===== src/rtl/fsm_read_arbiter.sv =====
// fsm_read_arbiter: round-robin arbiter that shares one read engine among
// NREQ requesters. A granted operation walks IDLE -> LAUNCH -> RUN -> DRAIN.
// RUN ends when the engine reports init again, or when the RUN cycle count
// reaches TIMEOUT. A timeout raises err together with done.
//
// Handshake: req is a level that the requester holds until it sees its done
// pulse. grant is the one-hot owner of the engine. done (and err, if the run
// timed out) pulse for exactly one cycle while the FSM is in DRAIN. Dropping
// req or changing path after the grant has no effect on the running operation.
module fsm_read_arbiter #(
  parameter int NREQ    = 4,
  parameter int TIMEOUT = 15
) (
  input  logic            clock,
  input  logic            reset,
  input  logic [NREQ-1:0] req,
  input  logic [NREQ-1:0] path,
  output logic [NREQ-1:0] grant,
  output logic            busy,
  output logic            in1,
  output logic            in2,
  output logic            in3,
  input  logic            out1,
  input  logic            out2,
  output logic [NREQ-1:0] done,
  output logic            err,
  output logic [1:0]      state_dbg
);

  localparam int        IW     = (NREQ > 1) ? $clog2(NREQ) : 1;
  localparam logic [7:0] TMO    = 8'(TIMEOUT);
  localparam logic [7:0] TMO_M1 = 8'(TIMEOUT - 1);

  typedef enum logic [1:0] {
    IDLE   = 2'd0,
    LAUNCH = 2'd1,
    RUN    = 2'd2,
    DRAIN  = 2'd3
  } state_t;

  state_t          state_q, state_d;
  logic [NREQ-1:0] grant_q, grant_d;
  logic [IW-1:0]   idx_q, idx_d;
  logic [IW-1:0]   rr_q, rr_d;
  logic            path_q, path_d;
  logic [7:0]      cnt_q, cnt_d;
  logic            tmo_q, tmo_d;
  logic            in1_q, in1_d;
  logic            in2_q, in2_d;
  logic            in3_q, in3_d;
  logic [NREQ-1:0] done_q, done_d;
  logic            err_q, err_d;

  logic            eng_init;
  logic            found;
  logic [IW-1:0]   win;

  assign eng_init = out1 & ~out2;

  // Round-robin pick: lowest asserted req at or above rr_q, else lowest overall.
  always_comb begin
    found = 1'b0;
    win   = rr_q;
    for (int i = 0; i < NREQ; i++) begin
      if (!found && req[i] && (IW'(i) >= rr_q)) begin
        found = 1'b1;
        win   = IW'(i);
      end
    end
    for (int i = 0; i < NREQ; i++) begin
      if (!found && req[i]) begin
        found = 1'b1;
        win   = IW'(i);
      end
    end
  end

  // Next-state logic plus the registered engine stimulus and completion pulses.
  always_comb begin
    state_d = state_q;
    grant_d = grant_q;
    idx_d   = idx_q;
    rr_d    = rr_q;
    path_d  = path_q;
    cnt_d   = cnt_q;
    tmo_d   = tmo_q;

    case (state_q)
      IDLE: begin
        cnt_d = 8'd0;
        if (found && eng_init) begin
          state_d      = LAUNCH;
          grant_d      = '0;
          grant_d[win] = 1'b1;
          idx_d        = win;
          path_d       = path[win];
        end
      end
      LAUNCH: begin
        state_d = RUN;
        cnt_d   = 8'd0;
        tmo_d   = 1'b0;
      end
      RUN: begin
        if (cnt_q < TMO) begin
          cnt_d = cnt_q + 8'd1;
        end
        if (eng_init) begin
          state_d = DRAIN;
        end else if (cnt_q >= TMO_M1) begin
          state_d = DRAIN;
          tmo_d   = 1'b1;
        end
      end
      DRAIN: begin
        state_d = IDLE;
        grant_d = '0;
        rr_d    = (idx_q == IW'(NREQ - 1)) ? '0 : idx_q + 1'b1;
      end
      default: begin
        state_d = IDLE;
      end
    endcase

    // Outputs are registered, so they are derived from the state being entered.
    in1_d  = (state_d == LAUNCH);
    in2_d  = ((state_d == LAUNCH) || (state_d == RUN)) && path_d;
    in3_d  = (state_d == RUN) && !path_d;
    done_d = (state_d == DRAIN) ? grant_d : '0;
    err_d  = (state_d == DRAIN) && tmo_d;
  end

  // State and output registers; reset discards any operation in flight.
  always_ff @(posedge clock or posedge reset) begin
    if (reset) begin
      state_q <= IDLE;
      grant_q <= '0;
      idx_q   <= '0;
      rr_q    <= '0;
      path_q  <= 1'b0;
      cnt_q   <= 8'd0;
      tmo_q   <= 1'b0;
      in1_q   <= 1'b0;
      in2_q   <= 1'b0;
      in3_q   <= 1'b0;
      done_q  <= '0;
      err_q   <= 1'b0;
    end else begin
      state_q <= state_d;
      grant_q <= grant_d;
      idx_q   <= idx_d;
      rr_q    <= rr_d;
      path_q  <= path_d;
      cnt_q   <= cnt_d;
      tmo_q   <= tmo_d;
      in1_q   <= in1_d;
      in2_q   <= in2_d;
      in3_q   <= in3_d;
      done_q  <= done_d;
      err_q   <= err_d;
    end
  end

  assign grant     = grant_q;
  assign busy      = (state_q != IDLE);
  assign in1       = in1_q;
  assign in2       = in2_q;
  assign in3       = in3_q;
  assign done      = done_q;
  assign err       = err_q;
  assign state_dbg = state_q;

endmodule

===== config.mk =====
export PLATFORM = ihp-sg13g2
export DESIGN_NAME = fsm_read_arbiter
export DESIGN_NICKNAME = d
export VERILOG_FILES = /design/src/rtl/fsm_read_arbiter.sv
export SDC_FILE = /design/constraint.sdc
export NUM_CORES = 1
export LEC_CHECK = 0
export ABC_AREA = 0
export BUFFER_PORTS_ARGS = -buffer_cell sg13g2_buf_4
export CAP_MARGIN = 10
export CORE_MARGIN = 22
export CORE_UTILIZATION = 45
export CTS_CLUSTER_DIAMETER = 100
export DETAILED_ROUTE_END_ITERATION = 16
export GPL_ROUTABILITY_DRIVEN = 1
export PLACE_DENSITY_LB_ADDON = 0.08
export SYNTH_ARGS = -nofsm -noshare
export SYNTH_HDL_FRONTEND = slang
export SYNTH_SLANG_ARGS = --single-unit

===== constraint.sdc =====
create_clock -name clock -period 1.45 [get_ports clock]
set_clock_uncertainty 0.15 [all_clocks]
set_input_delay 0.29 -clock clock [delete_from_list [all_inputs] [get_ports clock]]
set_output_delay 0.29 -clock clock [all_outputs]
set_load 0.01 [all_outputs]

===== ihp-sg13g2_excerpts/config.mk =====
# Excerpt of ihp-sg13g2/config.mk
# A value set with ?= is a default, which the design's own settings replace.
export DONT_USE_CELLS += \
sg13g2_lgcp_1 \
sg13g2_sighold \
sg13g2_slgcp_1 \
sg13g2_dfrbp_2
export IO_PLACER_V ?= Metal2
export IO_PLACER_H ?= Metal3
export MIN_ROUTING_LAYER    ?= Metal2
export MAX_ROUTING_LAYER    ?= Metal5

===== ihp-sg13g2_excerpts/tech.lef =====
# Excerpt of ihp-sg13g2/lef/sg13g2_tech.lef
LAYER Metal2
  TYPE ROUTING ;
  DIRECTION VERTICAL ;
  PITCH 0.48 ;
  WIDTH 0.20 ;
END Metal2
LAYER Metal3
  TYPE ROUTING ;
  DIRECTION HORIZONTAL ;
  PITCH 0.42 ;
  WIDTH 0.20 ;
END Metal3
LAYER Metal4
  TYPE ROUTING ;
  DIRECTION VERTICAL ;
  PITCH 0.48 ;
  WIDTH 0.20 ;
END Metal4
LAYER Metal5
  TYPE ROUTING ;
  DIRECTION HORIZONTAL ;
  PITCH 0.42 ;
  WIDTH 0.20 ;
END Metal5
# Excerpt of ihp-sg13g2/lef/sg13g2_stdcell.lef
SITE CoreSite
  CLASS CORE ;
  SIZE 0.48 BY 3.78 ;
END CoreSite

===== ihp-sg13g2_excerpts/setRC.tcl =====
# Excerpt of ihp-sg13g2/setRC.tcl
# kohm/um and pF/um, for estimates until the routed wires are extracted.
set_layer_rc -layer Metal2 -resistance 2.53519E-03 -capacitance 1.69121E-04
set_layer_rc -layer Metal3 -resistance 1.54329E-03 -capacitance 1.82832E-04
set_layer_rc -layer Metal4 -resistance 6.31424E-04 -capacitance 1.66454E-04
set_layer_rc -layer Metal5 -resistance 6.84051E-04 -capacitance 8.57431E-05
set_wire_rc -signal -resistance 2.07259E-03 -capacitance 1.73072E-04
set_wire_rc -clock -resistance 2.48603E-03 -capacitance 1.44812E-04

===== ihp-sg13g2_excerpts/cells.lib =====
/* Excerpt of the cell library that the flow read, with its values unchanged. Cells: for some kinds
   of gate, the type with the most instances after synthesis of run 1. Some cells of the worst setup
   path after synthesis of run 1 are included. Some of that path's arcs have their delay table, with
   only the index points near the path's slews and loads. Further tables are examples, with their
   first few index points only. Everything else is left out. */
/* ihp-sg13g2/lib/sg13g2_stdcell_typ_1p20V_25C.lib */
library (sg13g2_stdcell_typ_1p20V_25C) {
  delay_model : table_lookup;
  capacitive_load_unit (1,pf);
  leakage_power_unit : "1pW";
  time_unit : "1ns";
  voltage_unit : "1V";
  input_threshold_pct_fall : 50;
  input_threshold_pct_rise : 50;
  nom_temperature : 25;
  nom_voltage : 1.2;
  output_threshold_pct_fall : 50;
  output_threshold_pct_rise : 50;
  slew_lower_threshold_pct_fall : 20;
  slew_lower_threshold_pct_rise : 20;
  slew_upper_threshold_pct_fall : 80;
  slew_upper_threshold_pct_rise : 80;
  operating_conditions (sg13g2_stdcell_typ_1p20V_25C) {
    process : 1;
    temperature : 25;
    voltage : 1.2;
  }
  lu_table_template (TIMING_DELAY_7x7ds1) {
    variable_1 : input_net_transition;
    variable_2 : total_output_net_capacitance;
  }
  power_lut_template (passive_POWER_7x1ds1) {
    variable_1 : input_transition_time;
  }
  cell (sg13g2_a21oi_1) {
    area : 9.072;
    cell_leakage_power : 114.477;
    pin (Y) {
      direction : "output";
      function : "!((A1*A2)+B1)";
      timing () {
        related_pin : "A2";
        timing_sense : negative_unate;
        timing_type : combinational;
        cell_fall (TIMING_DELAY_7x7ds1) {
          index_1 ("0.0186, 0.0966");
          index_2 ("0.001, 0.0234");
          values ( \
            "0.0437264, 0.138243", \
            "0.0725252, 0.175583" \
          );
        }
      }
    }
    pin (A1) {
      direction : "input";
      capacitance : 0.00301392;
      rise_capacitance : 0.00298592;
      fall_capacitance : 0.00304192;
    }
    pin (A2) {
      direction : "input";
      capacitance : 0.00304949;
      rise_capacitance : 0.00309582;
      fall_capacitance : 0.00300316;
    }
    pin (B1) {
      direction : "input";
      capacitance : 0.00287829;
      rise_capacitance : 0.0029488;
      fall_capacitance : 0.00280779;
    }
  }
  cell (sg13g2_and4_1) {
    area : 14.5152;
    pin (X) {
      direction : "output";
      function : "(A*B*C*D)";
      timing () {
        related_pin : "C";
        timing_sense : positive_unate;
        timing_type : combinational;
        cell_rise (TIMING_DELAY_7x7ds1) {
          index_1 ("0.0186, 0.0966");
          index_2 ("0.001, 0.0234");
          values ( \
            "0.135677, 0.218892", \
            "0.163985, 0.247489" \
          );
        }
      }
    }
    pin (A) {
      direction : "input";
      capacitance : 0.00236977;
      rise_capacitance : 0.0023564;
      fall_capacitance : 0.00238314;
    }
    pin (B) {
      direction : "input";
      capacitance : 0.00249579;
      rise_capacitance : 0.00253026;
      fall_capacitance : 0.00246131;
    }
    pin (C) {
      direction : "input";
      capacitance : 0.00249119;
      rise_capacitance : 0.00253497;
      fall_capacitance : 0.00244741;
    }
    pin (D) {
      direction : "input";
      capacitance : 0.00249915;
      rise_capacitance : 0.00255237;
      fall_capacitance : 0.00244592;
    }
  }
  cell (sg13g2_buf_2) {
    area : 9.072;
    pin (X) {
      direction : "output";
      function : "A";
      timing () {
        related_pin : "A";
        timing_sense : positive_unate;
        timing_type : combinational;
        cell_rise (TIMING_DELAY_7x7ds1) {
          index_1 ("0.0186, 0.0966");
          index_2 ("0.001, 0.0468");
          values ( \
            "0.0560683, 0.126202", \
            "0.0935084, 0.164723" \
          );
        }
      }
    }
    pin (A) {
      direction : "input";
      capacitance : 0.00261926;
      rise_capacitance : 0.002663;
      fall_capacitance : 0.00257552;
    }
  }
  cell (sg13g2_dfrbpq_1) {
    area : 48.9888;
    cell_leakage_power : 510.516;
    pin (Q) {
      direction : "output";
      function : "IQ";
    }
    pin (CLK) {
      direction : "input";
      capacitance : 0.00276968;
      rise_capacitance : 0.00296935;
      fall_capacitance : 0.00253673;
      internal_power () {
        rise_power (passive_POWER_7x1ds1) {
          index_1 ("0.0186, 0.0966, 0.174");
          values ( \
            "0.0110468, 0.0106605, 0.0106869" \
          );
        }
      }
    }
    pin (D) {
      direction : "input";
      capacitance : 0.00141962;
      rise_capacitance : 0.00140953;
      fall_capacitance : 0.00142972;
    }
    pin (RESET_B) {
      direction : "input";
      capacitance : 0.00508666;
      rise_capacitance : 0.00509659;
      fall_capacitance : 0.00507838;
    }
    ff (IQ,IQN) {
      clear : "RESET_B'";
      clocked_on : "CLK";
      next_state : "D";
    }
  }
  cell (sg13g2_nor2b_1) {
    area : 9.072;
    pin (Y) {
      direction : "output";
      function : "!(A+!B_N)";
      timing () {
        related_pin : "B_N";
        timing_sense : positive_unate;
        timing_type : combinational;
        cell_rise (TIMING_DELAY_7x7ds1) {
          index_1 ("0.174, 0.3294");
          index_2 ("0.001, 0.0234");
          values ( \
            "0.126989, 0.258726", \
            "0.15766, 0.290193" \
          );
        }
      }
    }
    pin (A) {
      direction : "input";
      capacitance : 0.00292348;
      rise_capacitance : 0.00299738;
      fall_capacitance : 0.00284958;
    }
    pin (B_N) {
      direction : "input";
      capacitance : 0.00226593;
      rise_capacitance : 0.00229613;
      fall_capacitance : 0.00223574;
    }
  }
  cell (sg13g2_nor3_2) {
    area : 16.3296;
    pin (Y) {
      direction : "output";
      function : "!(A+B+C)";
      timing () {
        related_pin : "C";
        timing_sense : negative_unate;
        timing_type : combinational;
        cell_rise (TIMING_DELAY_7x7ds1) {
          index_1 ("0.0186, 0.0966");
          index_2 ("0.001, 0.0468");
          values ( \
            "0.0462979, 0.253526", \
            "0.0695274, 0.282839" \
          );
        }
      }
    }
    pin (A) {
      direction : "input";
      capacitance : 0.00575969;
      rise_capacitance : 0.00569391;
      fall_capacitance : 0.00582547;
    }
    pin (B) {
      direction : "input";
      capacitance : 0.0057518;
      rise_capacitance : 0.00575015;
      fall_capacitance : 0.00575344;
    }
    pin (C) {
      direction : "input";
      capacitance : 0.00557185;
      rise_capacitance : 0.00574315;
      fall_capacitance : 0.00540054;
    }
  }
  cell (sg13g2_nor4_1) {
    area : 10.8864;
    pin (Y) {
      direction : "output";
      function : "!(A+B+C+D)";
      timing () {
        related_pin : "B";
        timing_sense : negative_unate;
        timing_type : combinational;
        cell_fall (TIMING_DELAY_7x7ds1) {
          index_1 ("0.0186, 0.0966");
          index_2 ("0.001, 0.0234, 0.039");
          values ( \
            "0.0302122, 0.0833234, 0.118514", \
            "0.0628627, 0.130771, 0.167919" \
          );
        }
      }
    }
    pin (A) {
      direction : "input";
      capacitance : 0.00298675;
      rise_capacitance : 0.0029524;
      fall_capacitance : 0.00302109;
    }
    pin (B) {
      direction : "input";
      capacitance : 0.003003;
      rise_capacitance : 0.00299387;
      fall_capacitance : 0.00301212;
    }
    pin (C) {
      direction : "input";
      capacitance : 0.00297233;
      rise_capacitance : 0.00298617;
      fall_capacitance : 0.00295848;
    }
    pin (D) {
      direction : "input";
      capacitance : 0.00283259;
      rise_capacitance : 0.00292446;
      fall_capacitance : 0.00274073;
    }
  }
  cell (sg13g2_o21ai_1) {
    area : 9.072;
    cell_leakage_power : 126.64;
    pin (Y) {
      direction : "output";
      function : "!((A1+A2)*B1)";
    }
    pin (A1) {
      direction : "input";
      capacitance : 0.00337155;
      rise_capacitance : 0.00346418;
      fall_capacitance : 0.00327892;
    }
    pin (A2) {
      direction : "input";
      capacitance : 0.0033406;
      rise_capacitance : 0.00352754;
      fall_capacitance : 0.00315366;
    }
    pin (B1) {
      direction : "input";
      capacitance : 0.00320963;
      rise_capacitance : 0.00329962;
      fall_capacitance : 0.00311964;
    }
  }
}

# Yosys cells after proc, flatten, opt, wreduce, memory -nomap -nowiden
# Cells that the tools add are included.
# word_totals
out_inout_bits	15
word_cells	96
ff_bits	28
inputBits	12
# op_classes
magnitude_cmp	7
reduce_logical	30
eq_ne	8
mux	35
add_sub_neg	2
n_bitwise	2
# ops
operator	count
$mux W2	12
$pmux W8 S2	1
$logic_and A1 B1 Y1	15
$mux W1	14
$eq A2 B2 Y1 const B	5
$add A8 B1 Y8 const B	1
$ge A8 B4 Y1 const B	1
$logic_not A1 Y1	8
$lt A8 B4 Y1 const B	1
$mux W4	2
$mux W8	1
$pmux W2 S4	1
$pmux W4 S2	1
$eq A2 B1 Y1 const B	2
$ge A1 B2 Y1 const A	2
$reduce_and A2 Y1	2
$reduce_bool A2 Y1	2
$lt A2 B3 Y1 const B	1
$add A2 B1 Y2 const B	1
$bmux W1 S2	1
$demux W1 S2	1
$ge A2 B1 Y1 const B	1
$ge A2 B2 Y1 const A	1
$logic_not A2 Y1	1
6 further kinds	6

# Longest topological paths before layout
# Gate-level depths: netlist of run 1.
# logic_depth
word_depth	33
depth_mapped	6
mapped_depth_nobuf	5

# Worst setup path before layout of run 1
# No wires, ideal clock.
# synth_path
path_type	input port to flip-flop
start	input port req[1]
end	register in2_q (netlist: in2)
path_slack_ps	197
arrival_ps	980
cell_stages	6
setup_ps	123
cell_sequence	buf_2 nor4_1 nor3_2 nor2b_1 and4_1 a21oi_1
# synth_via
elab_chain_len	28
word_cells_on_any_way	40
classes_between	2 x eq/ne; 20 x mux; 18 x reduce/logical
# synth_rtl
item	line	text
start: declaration	16	input logic [NREQ-1:0] req,
$logic_and A1 B1 Y1 (2 in a row)	65	if (!found && req[i] && (IW'(i) >= rr_q)) begin
$mux W1	65	
$logic_not A1 Y1	65	
$logic_and A1 B1 Y1 (2 in a row)	65	
$mux W1	65	
$logic_not A1 Y1	65	
$logic_and A1 B1 Y1	65	
$mux W1	65	
[... 11 more ...]	--	
$mux W1	71	if (!found && req[i]) begin
$logic_and A1 B1 Y1	91	if (found && eng_init) begin
$mux W2	91	
$pmux W2 S4	88	case (state_q)
$eq A2 B1 Y1 or $eq A2 B2 Y1 (tied branches)	127	in2_d = ((state_d == LAUNCH) || (state_d == RUN)) && path_d;
$logic_or A1 B1 Y1	127	
$logic_and A1 B1 Y1 *	127	
named net in2_d	49	logic in2_q, in2_d;
end signal: assignment	157	in2_q <= in2_d;
end: declaration	49	
# The timed path passes the listed nets; every way through them passes the cells marked *. The select of a mux whose other input is x is not followed.
# A chain may end at the register's enable or synchronous reset.

# Worst setup path after layout of run 1
# layout_path
start	register rr_q[0]
end	register path_q
# layout_via
elab_chain_len	30
word_cells_on_any_way	41
classes_between	3 x order compare; 20 x mux; 18 x reduce/logical
# layout_rtl
item	line	text
start: declaration	44	logic [IW-1:0] rr_q, rr_d;
start signal: assignment	152	rr_q <= rr_d;
$ge A1 B2 Y1	65	
$logic_and A1 B1 Y1	65	
$mux W1	65	
$logic_not A1 Y1	65	
$logic_and A1 B1 Y1 (2 in a row)	65	
$mux W1	65	
$logic_not A1 Y1	65	
$logic_and A1 B1 Y1 (2 in a row)	65	
[... 13 more ...]	--	
$logic_not A1 Y1	71	
$logic_and A1 B1 Y1	71	
$mux W2	71	
$bmux W1 S2	96	path_d = path[win];
$mux W1 (implied by the code)	96	
$mux W1 *	91	
$mux W1 *	88	
named net path_d	45	logic path_q, path_d;
end signal: assignment	153	path_q <= path_d;
end: declaration	45	
# Marks and branches as above.

# Use of the excerpt's cells after synthesis of run 1
# synth_cells_by_type
cell	count	area_um2
dfrbpq_1	28	1371.7
o21ai_1	15	136.1
a21oi_1	13	117.9
nor2b_1	6	54.4
nor4_1	3	32.7
nor3_2	1	16.3
and4_1	1	14.5
buf_2	1	9.1
types not in the excerpt (19)	92	838.1
total	160	2590.8

# Slew, load and delay along the worst setup path after synthesis of run 1
# No wires, ideal clock.
# synth_launch
path_type	input port to flip-flop
input_arrival_ns	0.2900
# synth_path_arcs
cell	arc	edge_in_out	in_slew_ns	fanout	load_cap_pF	arc_delay_ns	t_out_ns
buf_2	A to X	rise to rise	0.0000	9	0.0258	0.0850	0.3750
nor4_1	B to Y	rise to fall	0.0628	1	0.0054	0.0608	0.4358
nor3_2	C to Y	fall to rise	0.0425	7	0.0236	0.1566	0.5924
nor2b_1	B_N to Y	rise to rise	0.1837	2	0.0057	0.1564	0.7488
and4_1	C to X	rise to rise	0.0699	2	0.0062	0.1736	0.9225
a21oi_1	A2 to Y	rise to fall	0.0516	1	0.0014	0.0578	0.9802
# synth_capture
arrival_ns	0.9802
t_required_ns	1.1772
path_slack_ns	0.1970

==> metrics, run 1 <==
CTS H-tree lvls=2; post-route design area=3110 sq um; sequential-to-total area share from yosys stat=52.9%; max cap viols=0; Final Hold Vio Count=0; Power Total=0.00244 W; vias per std cell=6.34; P&R area growth vs syn=19.9%; Routed Antenna Nets=0; CTS Root Cell=buf_4; first-pass GRT wire length=7.77 mm; gr ovfl total=0; Arr. time, crit path=1220 ps; Min Clock Period, post-route=1280 ps; Detailed Routing Iterations Pass 1=4; cts repair resizes=0; GRT Total Usage=4.95%; Synth Warn #=1; Die Wd=120 microns; Post-CTS Setup Bufs=0; Cell Pwr Density=784 nW/um^2; f_max=781 MHz; die area=14400 sq um; setup TNS=0 ps; WL Metal2=2.74 mm; post-synthesis cell area=2590 sq um; Routed wire per std cell=24.4 microns; total CTS buffers=5; Initial Util=47.9%; clk sinks=28; height of the chip=120 microns; Routed Wire Length=4.91 mm; Initial DRC Count=109; Leak Pwr=160 nW; n_diodes=0; max-fanout violation count=0; fin crit share=88.3%; max-slew violations=0; post-synthesis cell type count=27; Worst-path clk slew=50 ps; Worst Reg-to-Reg Cells=5; via count=1275; largest net degree at the start of global routing=9; Hold Startpoint=path[1]; Ports=27; hold endpoint=in2; Layout Nets=215; tap cells=0; syn_area_per_cell=16.2 sq um; num rows=19; GP Congestion=0.500; DRC=0; Max VDD drop=3900 uV; clock buffer depth=2; synthesized flop and latch total=28; unrepaired setup endpoints after global routing=no; hold_buf cts=0; crit path max fanout=7; placed cell area=3030 sq um; worst min path class=in -> reg; Syn Nets=172; Hold Slack=125 ps; final setup margin=169 ps; Worst setup SP type=flop; vias in the first global route=1201; Final setup viols=0; final HPWL from detailed placement=3.99 mm; hold path cells=3; R2R Path End=path_q; element type at the critical path end=flop; TritonCTS clock tree=built; Metal3 WL=1.95 mm; Metal4 Wirelength=216 microns; R2R Setup Slk=170 ps; share of layout cells above drive strength 1=16.9%; initial antenna violation count=0; status=finished clean; Post-Syn Instances=160; critical path class=reg -> reg; slew of the pin with the lowest slew margin=293 ps; PortBufs=26; pre-CTS WS=89.6 ps; core area=5410 sq um; headroom to the max-slew limit=88.3%; clock latency at the later pin of the worst-skew pair=200 ps; CP required=1380 ps; Worst R2R Start=rr_q[0]
worst max-delay path: stages (launching register included):
cell and delay (ps):
dfrbpq_1 240, nand2b_1 170, a221oi_1 220, nand3b_1 140
and4_1 180, a21oi_1 70
power by group:
| group | total [W] | switching, W | internal, W |
|---|---|---|---|
| clock | 0.000275 | 0.000147 | 0.000127 |
| sequential | 0.00146 | 0.000122 | 0.00134 |
| combinational | 0.000701 | 0.000351 | 0.000350 |
flip-flops by register name (all words and copies together) (netlist names):
signal / count
err: 1
done: 4
state_dbg: 2
grant: 4
in3: 1
in1: 1
path_q: 1
rr_q: 2
idx_q: 2
tmo_q: 1
in2: 1
cnt_q: 8
kinds of logic (layout without fill, tap and decap cells):
logic type | Yosys count | after routing | synth area share (%)
AND/OR/NAND/NOR | 74 | 74 | 26.1
AO/OA/AOI/OAI | 38 | 38 | 14.6
flip-flops | 28 | 28 | 52.9
buffers and inverters | 17 | 58 | 4.41
multiplexers | 2 | 2 | 1.40
XOR/XNOR | 1 | 1 | 0.560
cell usage after synthesis:
cell,n,area share [%]
dfrbpq_1,28,53
o21ai_1,15,5.3
a21oi_1,13,4.6
and2_1,13,4.6
nand2_1,12,3.4
inv_1,10,2.1
nand2b_1,9,3.2
nor2_1,9,2.5
nand3_1,6,2.1
nor2b_1,6,2.1
buf_1,5,1.4
or2_1,5,1.8
a22oi_1,4,1.7
a21o_1,3,1.5
a221oi_1,3,1.7
and3_1,3,1.5
nor4_1,3,1.3
mux2_1,2,1.4
nand4_1,2,0.84
nor3_1,2,0.70
and4_1,1,0.56
buf_2,1,0.35
buf_4,1,0.56
nand2b_2,1,0.56
nand3b_1,1,0.49
nor3_2,1,0.63
xor2_1,1,0.56
stage by stage:
stage	utilization, %	std cells
6_report	57.4	201
5_1_grt	57.4	201
4_1_cts	57.4	201
3_5_place_dp	56.1	196
3_3_place_gp	56.1	196
2_1_floorplan	-	160
layout by cell type (no fill, tap or decap):
master     n
nor2b_1    6
inv_1     10
nand4_1    2
nor3_2     1
and2_1    13
a22oi_1    4
a221oi_1   3
o21ai_1   15
nand2b_2   1
or2_1      5
nor3_1     2
nand3_1    6
buf_1     16
and3_1     3
nor4_1     3
nand3b_1   1
buf_4     31
nand2_1   12
dfrbpq_1  28
and4_1     1
nor2_1     9
xor2_1     1
a21o_1     3
a21oi_1   13
buf_2      1
mux2_1     2
nand2b_1   9
how the worst max path moves through the flow:
stage,from,to,depth (start not counted)
detailed placement,req[1],path_q,7
floorplan,req[1],in2,6
global route,cnt_q[7],in2,6
finish,rr_q[0],path_q,5
global placement,req[1],in2,7
CTS,rr_q[0],path_q,5
per-layer routing:
layer | up-vias | track usage, % | part of all wire [%]
Metal1 | 656 | - | -
Metal2 | 572 | 14.1 | 56
Metal3 | 47 | 6.70 | 40
Metal4 | 0 | 0 | 4.4
Metal5 | - | 0 | 0
area by class of cell:
class                           count  area, sq um
Inverter                           10         54.4
Clock buffer                        5         72.6
Timing Repair Buffer               43          503
Fill cell                         300         2310
Multi-Input combinational cell    115         1100
Sequential cell                    28         1370
Power figures use the tool's default switching activity.
==> run 2: changes to the inputs <==
CORE_UTILIZATION = 55   (was 45)
CTS_BUF_LIST = sg13g2_buf_8   (was unset)
==> metrics, run 2 (synthesis results as in run 1) <==
final setup margin=147 ps (-22.3 ps); CTS H-tree lvls=2 (unchanged); headroom to the max-slew limit=89.2% (+0.87 points); cell family with most CP delay=simple AND/OR/NAND/NOR gates; Worst setup SP type=flop; max-slew violations=0 (unchanged); pre-CTS WS=100 ps (+10.7 ps); largest net degree at the start of global routing=9 (unchanged); slew of the pin with the lowest slew margin=271 ps (-21.8 ps); Final setup viols=0 (unchanged); max cap viols=0 (unchanged); Metal3 WL=2.25 mm (+16%); PortBufs=26 (unchanged); height of the chip=113 microns (-6.0%); worst path cell trace=buf_1 > nand2b_1 > a22oi_1 > or2_1 > and4_1 > a21oi_1; n_diodes=0 (unchanged); Layout Nets=215 (unchanged); hold_buf cts=0 (unchanged); initial antenna violation count=0 (unchanged); via count=1259 (-1.3%); crit path max fanout=8 (+1); Max VDD drop=9240 uV (+140%); Min Clock Period, post-route=1300 ps (+22.3 ps); Routed Wire Length=4.90 mm (-0.24%); Routed wire per std cell=24.4 microns (-0.24%); final HPWL from detailed placement=4.00 mm (+0.18%); f_max=767 MHz (-1.7%); max-fanout violation count=0 (unchanged); P&R area growth vs syn=21.8%; worst min path class=reg -> reg; Final Util=72.1% (+15 points); commonest non-fill, non-tap cell in the layout=dfrbpq_1; Post-CTS Setup Bufs=0 (unchanged); vias in the first global route=1275 (+6.2%); Metal4 Wirelength=233 microns (+7.9%); Leak Pwr=96.7 nW (-40%); Final Hold Vio Count=0 (unchanged); share of layout cells above drive strength 1=16.9% (unchanged); fin crit share=89.9% (+1.5 points); CTS Root Cell=buf_8; Initial Util=59.2% (+11 points); Die Wd=113 microns (-6.0%); Detailed Routing Iterations Pass 1=4 (unchanged); total CTS buffers=5 (unchanged); element type at the critical path end=flop; GP Congestion=0.513 (+2.6%); slowest library cell on the worst path=dfrbpq_1; Cell Pwr Density=817 nW/um^2 (+4.2%); max reg flops=8 (unchanged); die area=12700 sq um (-12%); CP peak stage delay=240 ps (about the same); status=finished clean; Initial DRC Count=67 (-39%); Routed Antenna Nets=0 (unchanged); clk sinks=28 (unchanged); TritonCTS clock tree=built; cts repair resizes=0 (unchanged); tap cells=0 (unchanged); first-pass GRT wire length=8.06 mm (+3.7%); core area=4380 sq um (-19%); most flop-heavy register=cnt_q; Power Total=0.00258 W (+5.9%); WL Metal2=2.41 mm (-12%); clock buffer depth=2 (unchanged); DRC=0 (unchanged); vias per std cell=6.26 (-1.3%); commonest non-fill, non-tap cells in the layout=dfrbpq_1 (28), buf_4 (27), buf_1 (16); Ports=27 (unchanged); num rows=17 (-2); Arr. time, crit path=1170 ps (-50 ps); WP buf/inv=1 (+1); setup TNS=0 ps (unchanged); clock latency at the later pin of the worst-skew pair=140 ps (-60 ps); unrepaired setup endpoints after global routing=no; gr ovfl total=0 (unchanged); critical path class=reg -> reg; Worst-path clk slew=30 ps (-20 ps); GRT Total Usage=5.85% (+0.90 points); CP required=1320 ps (-60 ps)
## run 2: stage by stage
step           hold slack [ps]  instance area (sq um)  std cells
2_1_floorplan              105                   2590        160
4_1_cts                    131                   3160        201
5_1_grt                    148                   3160        201
3_3_place_gp               116                   3040        196
3_5_place_dp               124                   3040        196
6_report                   130                   3160        201
## run 2: worst register-to-register path: cells and delay by family (launching register included)
family / cells / stage delay [ps]
buffers and inverters: 1 / 140
flip-flops: 1 / 240
AO/OA/AOI/OAI: 2 / 210
AND/OR/NAND/NOR: 3 / 440
## run 2: per-layer routing
| metal | global-route usage [%] | vias up | part of all wire (%) |
|---|---|---|---|
| Metal1 | - | 662 | - |
| Metal2 | 14.9 | 545 | 49 |
| Metal3 | 9.11 | 52 | 46 |
| Metal4 | 0.154 | 0 | 4.8 |
| Metal5 | 0 | - | 0 |
## run 2: worst paths after layout
kind / slack (ps) / start / cells after the start / end
setup / recovery: 150 / rr_q[0] / 6 / in2
hold / removal: 130 / cnt_q[6] / 1 / cnt_q[6]
setup reg to reg: 150 / rr_q[0] / 6 / in2
hold reg to reg: 130 / cnt_q[6] / 1 / cnt_q[6]
max in group asynchronous: 520 / reset / 3 / done[3]
min in group asynchronous: 330 / reset / 2 / cnt_q[1]
## run 2: cell type report
class	instances	area, sq um
fill	212	1220
multi-input combinational	115	1100
timing repair buffer	43	508
sequential	28	1370
inverter	10	54.4
clock buffer	5	118
## run 2: where the power goes
group,switching (W),internal [W]
Sequential,0.000131,0.00134
Combinational,0.000339,0.000347
Clock,0.000164,0.000254
Total,0.000635,0.00195
==> run 3: changes to the inputs <==
PLACE_DENSITY = 0.77   (was unset)
PLACE_DENSITY_LB_ADDON = unset   (was 0.08)
==> metrics, run 3 (synthesis results as in run 1) <==
headroom to the max-slew limit=87.7% (-1.5 points); Routed Antenna Nets=0 (unchanged); max-fanout violation count=0 (unchanged); TritonCTS clock tree=built; CP peak stage delay=230 ps (about the same); vias per std cell=6.25 (-0.30%); placed insts=199 (+1.5%); Final setup viols=0 (unchanged); GR Layer Usage Metal2=13.6% (-1.3 points); P&R area growth vs syn=22.4%; height of the chip=113 microns (unchanged); flip-flop and latch area=1370 sq um (unchanged); clock buffer depth=2 (unchanged); GR peak layer=Metal2; commonest non-fill, non-tap cells in the layout=dfrbpq_1 (28), buf_4 (26), buf_1 (20); Ports=27 (unchanged); Leak Pwr=96.7 nW (about the same); unrepaired setup endpoints after global routing=no; via count=1274 (+1.2%); Post-CTS Setup Bufs=0 (unchanged); die area=12700 sq um (unchanged); non-filler cells, final=204 (+1.5%); max-slew violations=0 (unchanged); element type at the critical path end=flop; core area=4380 sq um (unchanged); PortBufs=26 (unchanged); Max VDD drop=7410 uV (-20%); max reg flops=8 (unchanged); cts repair resizes=0 (unchanged); gr ovfl total=0 (unchanged); vias in the first global route=1291 (+1.3%); Cell Pwr Density=817 nW/um^2 (about the same); max cap viols=0 (unchanged); R2R Setup Slk=140 ps (about the same); GRT Metal4 Usage=0.423% (+0.27 points); Die Wd=113 microns (unchanged); clk sinks=28 (unchanged); Layout Nets=218 (+1.4%); initial antenna violation count=0 (unchanged); GRT Total Usage=5.70% (-0.14 points); f_max=763 MHz (-0.53%); Hold Startpoint=cnt_q[7]; commonest non-fill, non-tap cell in the layout=dfrbpq_1; final HPWL from detailed placement=3.81 mm (-4.6%); CP required=1320 ps (about the same); pre-CTS WS=78.2 ps (-22.0 ps); largest net degree at the start of global routing=9 (unchanged); most flop-heavy register=cnt_q; CTS H-tree lvls=2 (unchanged); worst path cell trace=or2_1 > nor3_2 > nor2b_1 > and4_1 > a21oi_1; placed cell area=3050 sq um (+0.48%); tap cells=0 (unchanged); grt Metal3 use=9.37% (+0.26 points); Routed wire per std cell=23.3 microns (-4.5%); hold path cells=1 (unchanged); fin crit share=90.4% (+0.48 points); clock latency at the later pin of the worst-skew pair=140 ps (about the same); total CTS buffers=5 (unchanged); DRC=0 (unchanged); critical path class=reg -> reg; Worst-path clk slew=30 ps (about the same); num rows=17 (unchanged); share of layout cells above drive strength 1=16.2% (-0.74 points); slew of the pin with the lowest slew margin=308 ps (+37.5 ps); Power Total=0.00259 W (+0.40%); # fillers=203 (-4.2%); hold_buf cts=0 (unchanged); Arr. time, crit path=1180 ps (about the same); Initial DRC Count=78 (+16%); hold endpoint=cnt_q[7]; first-pass GRT wire length=7.94 mm (-1.4%); Detailed Routing Iterations Pass 1=4 (unchanged); worst min path class=reg -> reg; status=finished clean; post-route design area=3170 sq um (+0.46%); slowest library cell on the worst path=dfrbpq_1; GP Congestion=0.513 (about the same); Multi-input gate area=1100 sq um (unchanged); Worst setup SP type=flop; n_diodes=0 (unchanged); Worst Reg-to-Reg Cells=5 (-1); crit path max fanout=6 (-2); Final Hold Vio Count=0 (unchanged); CTS Root Cell=buf_8; Initial Util=59.2% (unchanged); R2R Path End=path_q; Worst R2R Start=state_dbg[0]; Min Clock Period, post-route=1310 ps (+6.98 ps); Routed Wire Length=4.74 mm (-3.1%); final setup margin=140 ps (-6.98 ps); setup TNS=0 ps (unchanged)
## run 3: cell count changes in the layout (fill, tap and decap cells not counted)
cell / delta
buf_1: +4
buf_4: -1
## run 3: layout make-up
class | instances | area share, %
sequential | 28 | 43.2
multi-input combinational | 115 | 34.8
inverter | 10 | 1.72
timing repair buffer | 46 | 16.5
clock buffer | 5 | 3.72
## run 3: layer usage
metal,vias up,wire length [microns]
Metal1,662,-
Metal2,582,2340
Metal4,0,147
Metal5,-,0
Metal3,30,2260
## run 3: how the worst max path moves through the flow
stage | start | endpoint | slack, ps | depth (start not counted)
after floorplan | req[1] | in2 | 200 | 6
after global placement | req[0] | grant[2] | 80 | 7
after detailed placement | req[0] | grant[2] | 80 | 7
after CTS | state_dbg[0] | path_q | 150 | 5
after global routing | cnt_q[7] | in3 | 30 | 5
final | state_dbg[0] | path_q | 140 | 5
## run 3: power breakdown
part	internal, W	total (W)	switching (W)
sequential	0.00134	0.00146	0.000119
clock	0.000254	0.000420	0.000165
combinational	0.000354	0.000708	0.000354
## run 3: through the flow
step / hold WS [ps] / util, %
CTS: 131 / 72.4
global route: 135 / 72.4
finish: 128 / 72.4
detailed placement: 122 / 69.7
global placement: 114 / 69.7
floorplan: 105 / -
## run 3: critical path, delay by kind of cell (launching register included)
family,cells,cell delay [ps]
AND/OR/NAND/NOR,4,730
flip-flops,1,230
AO/OA/AOI/OAI,1,80
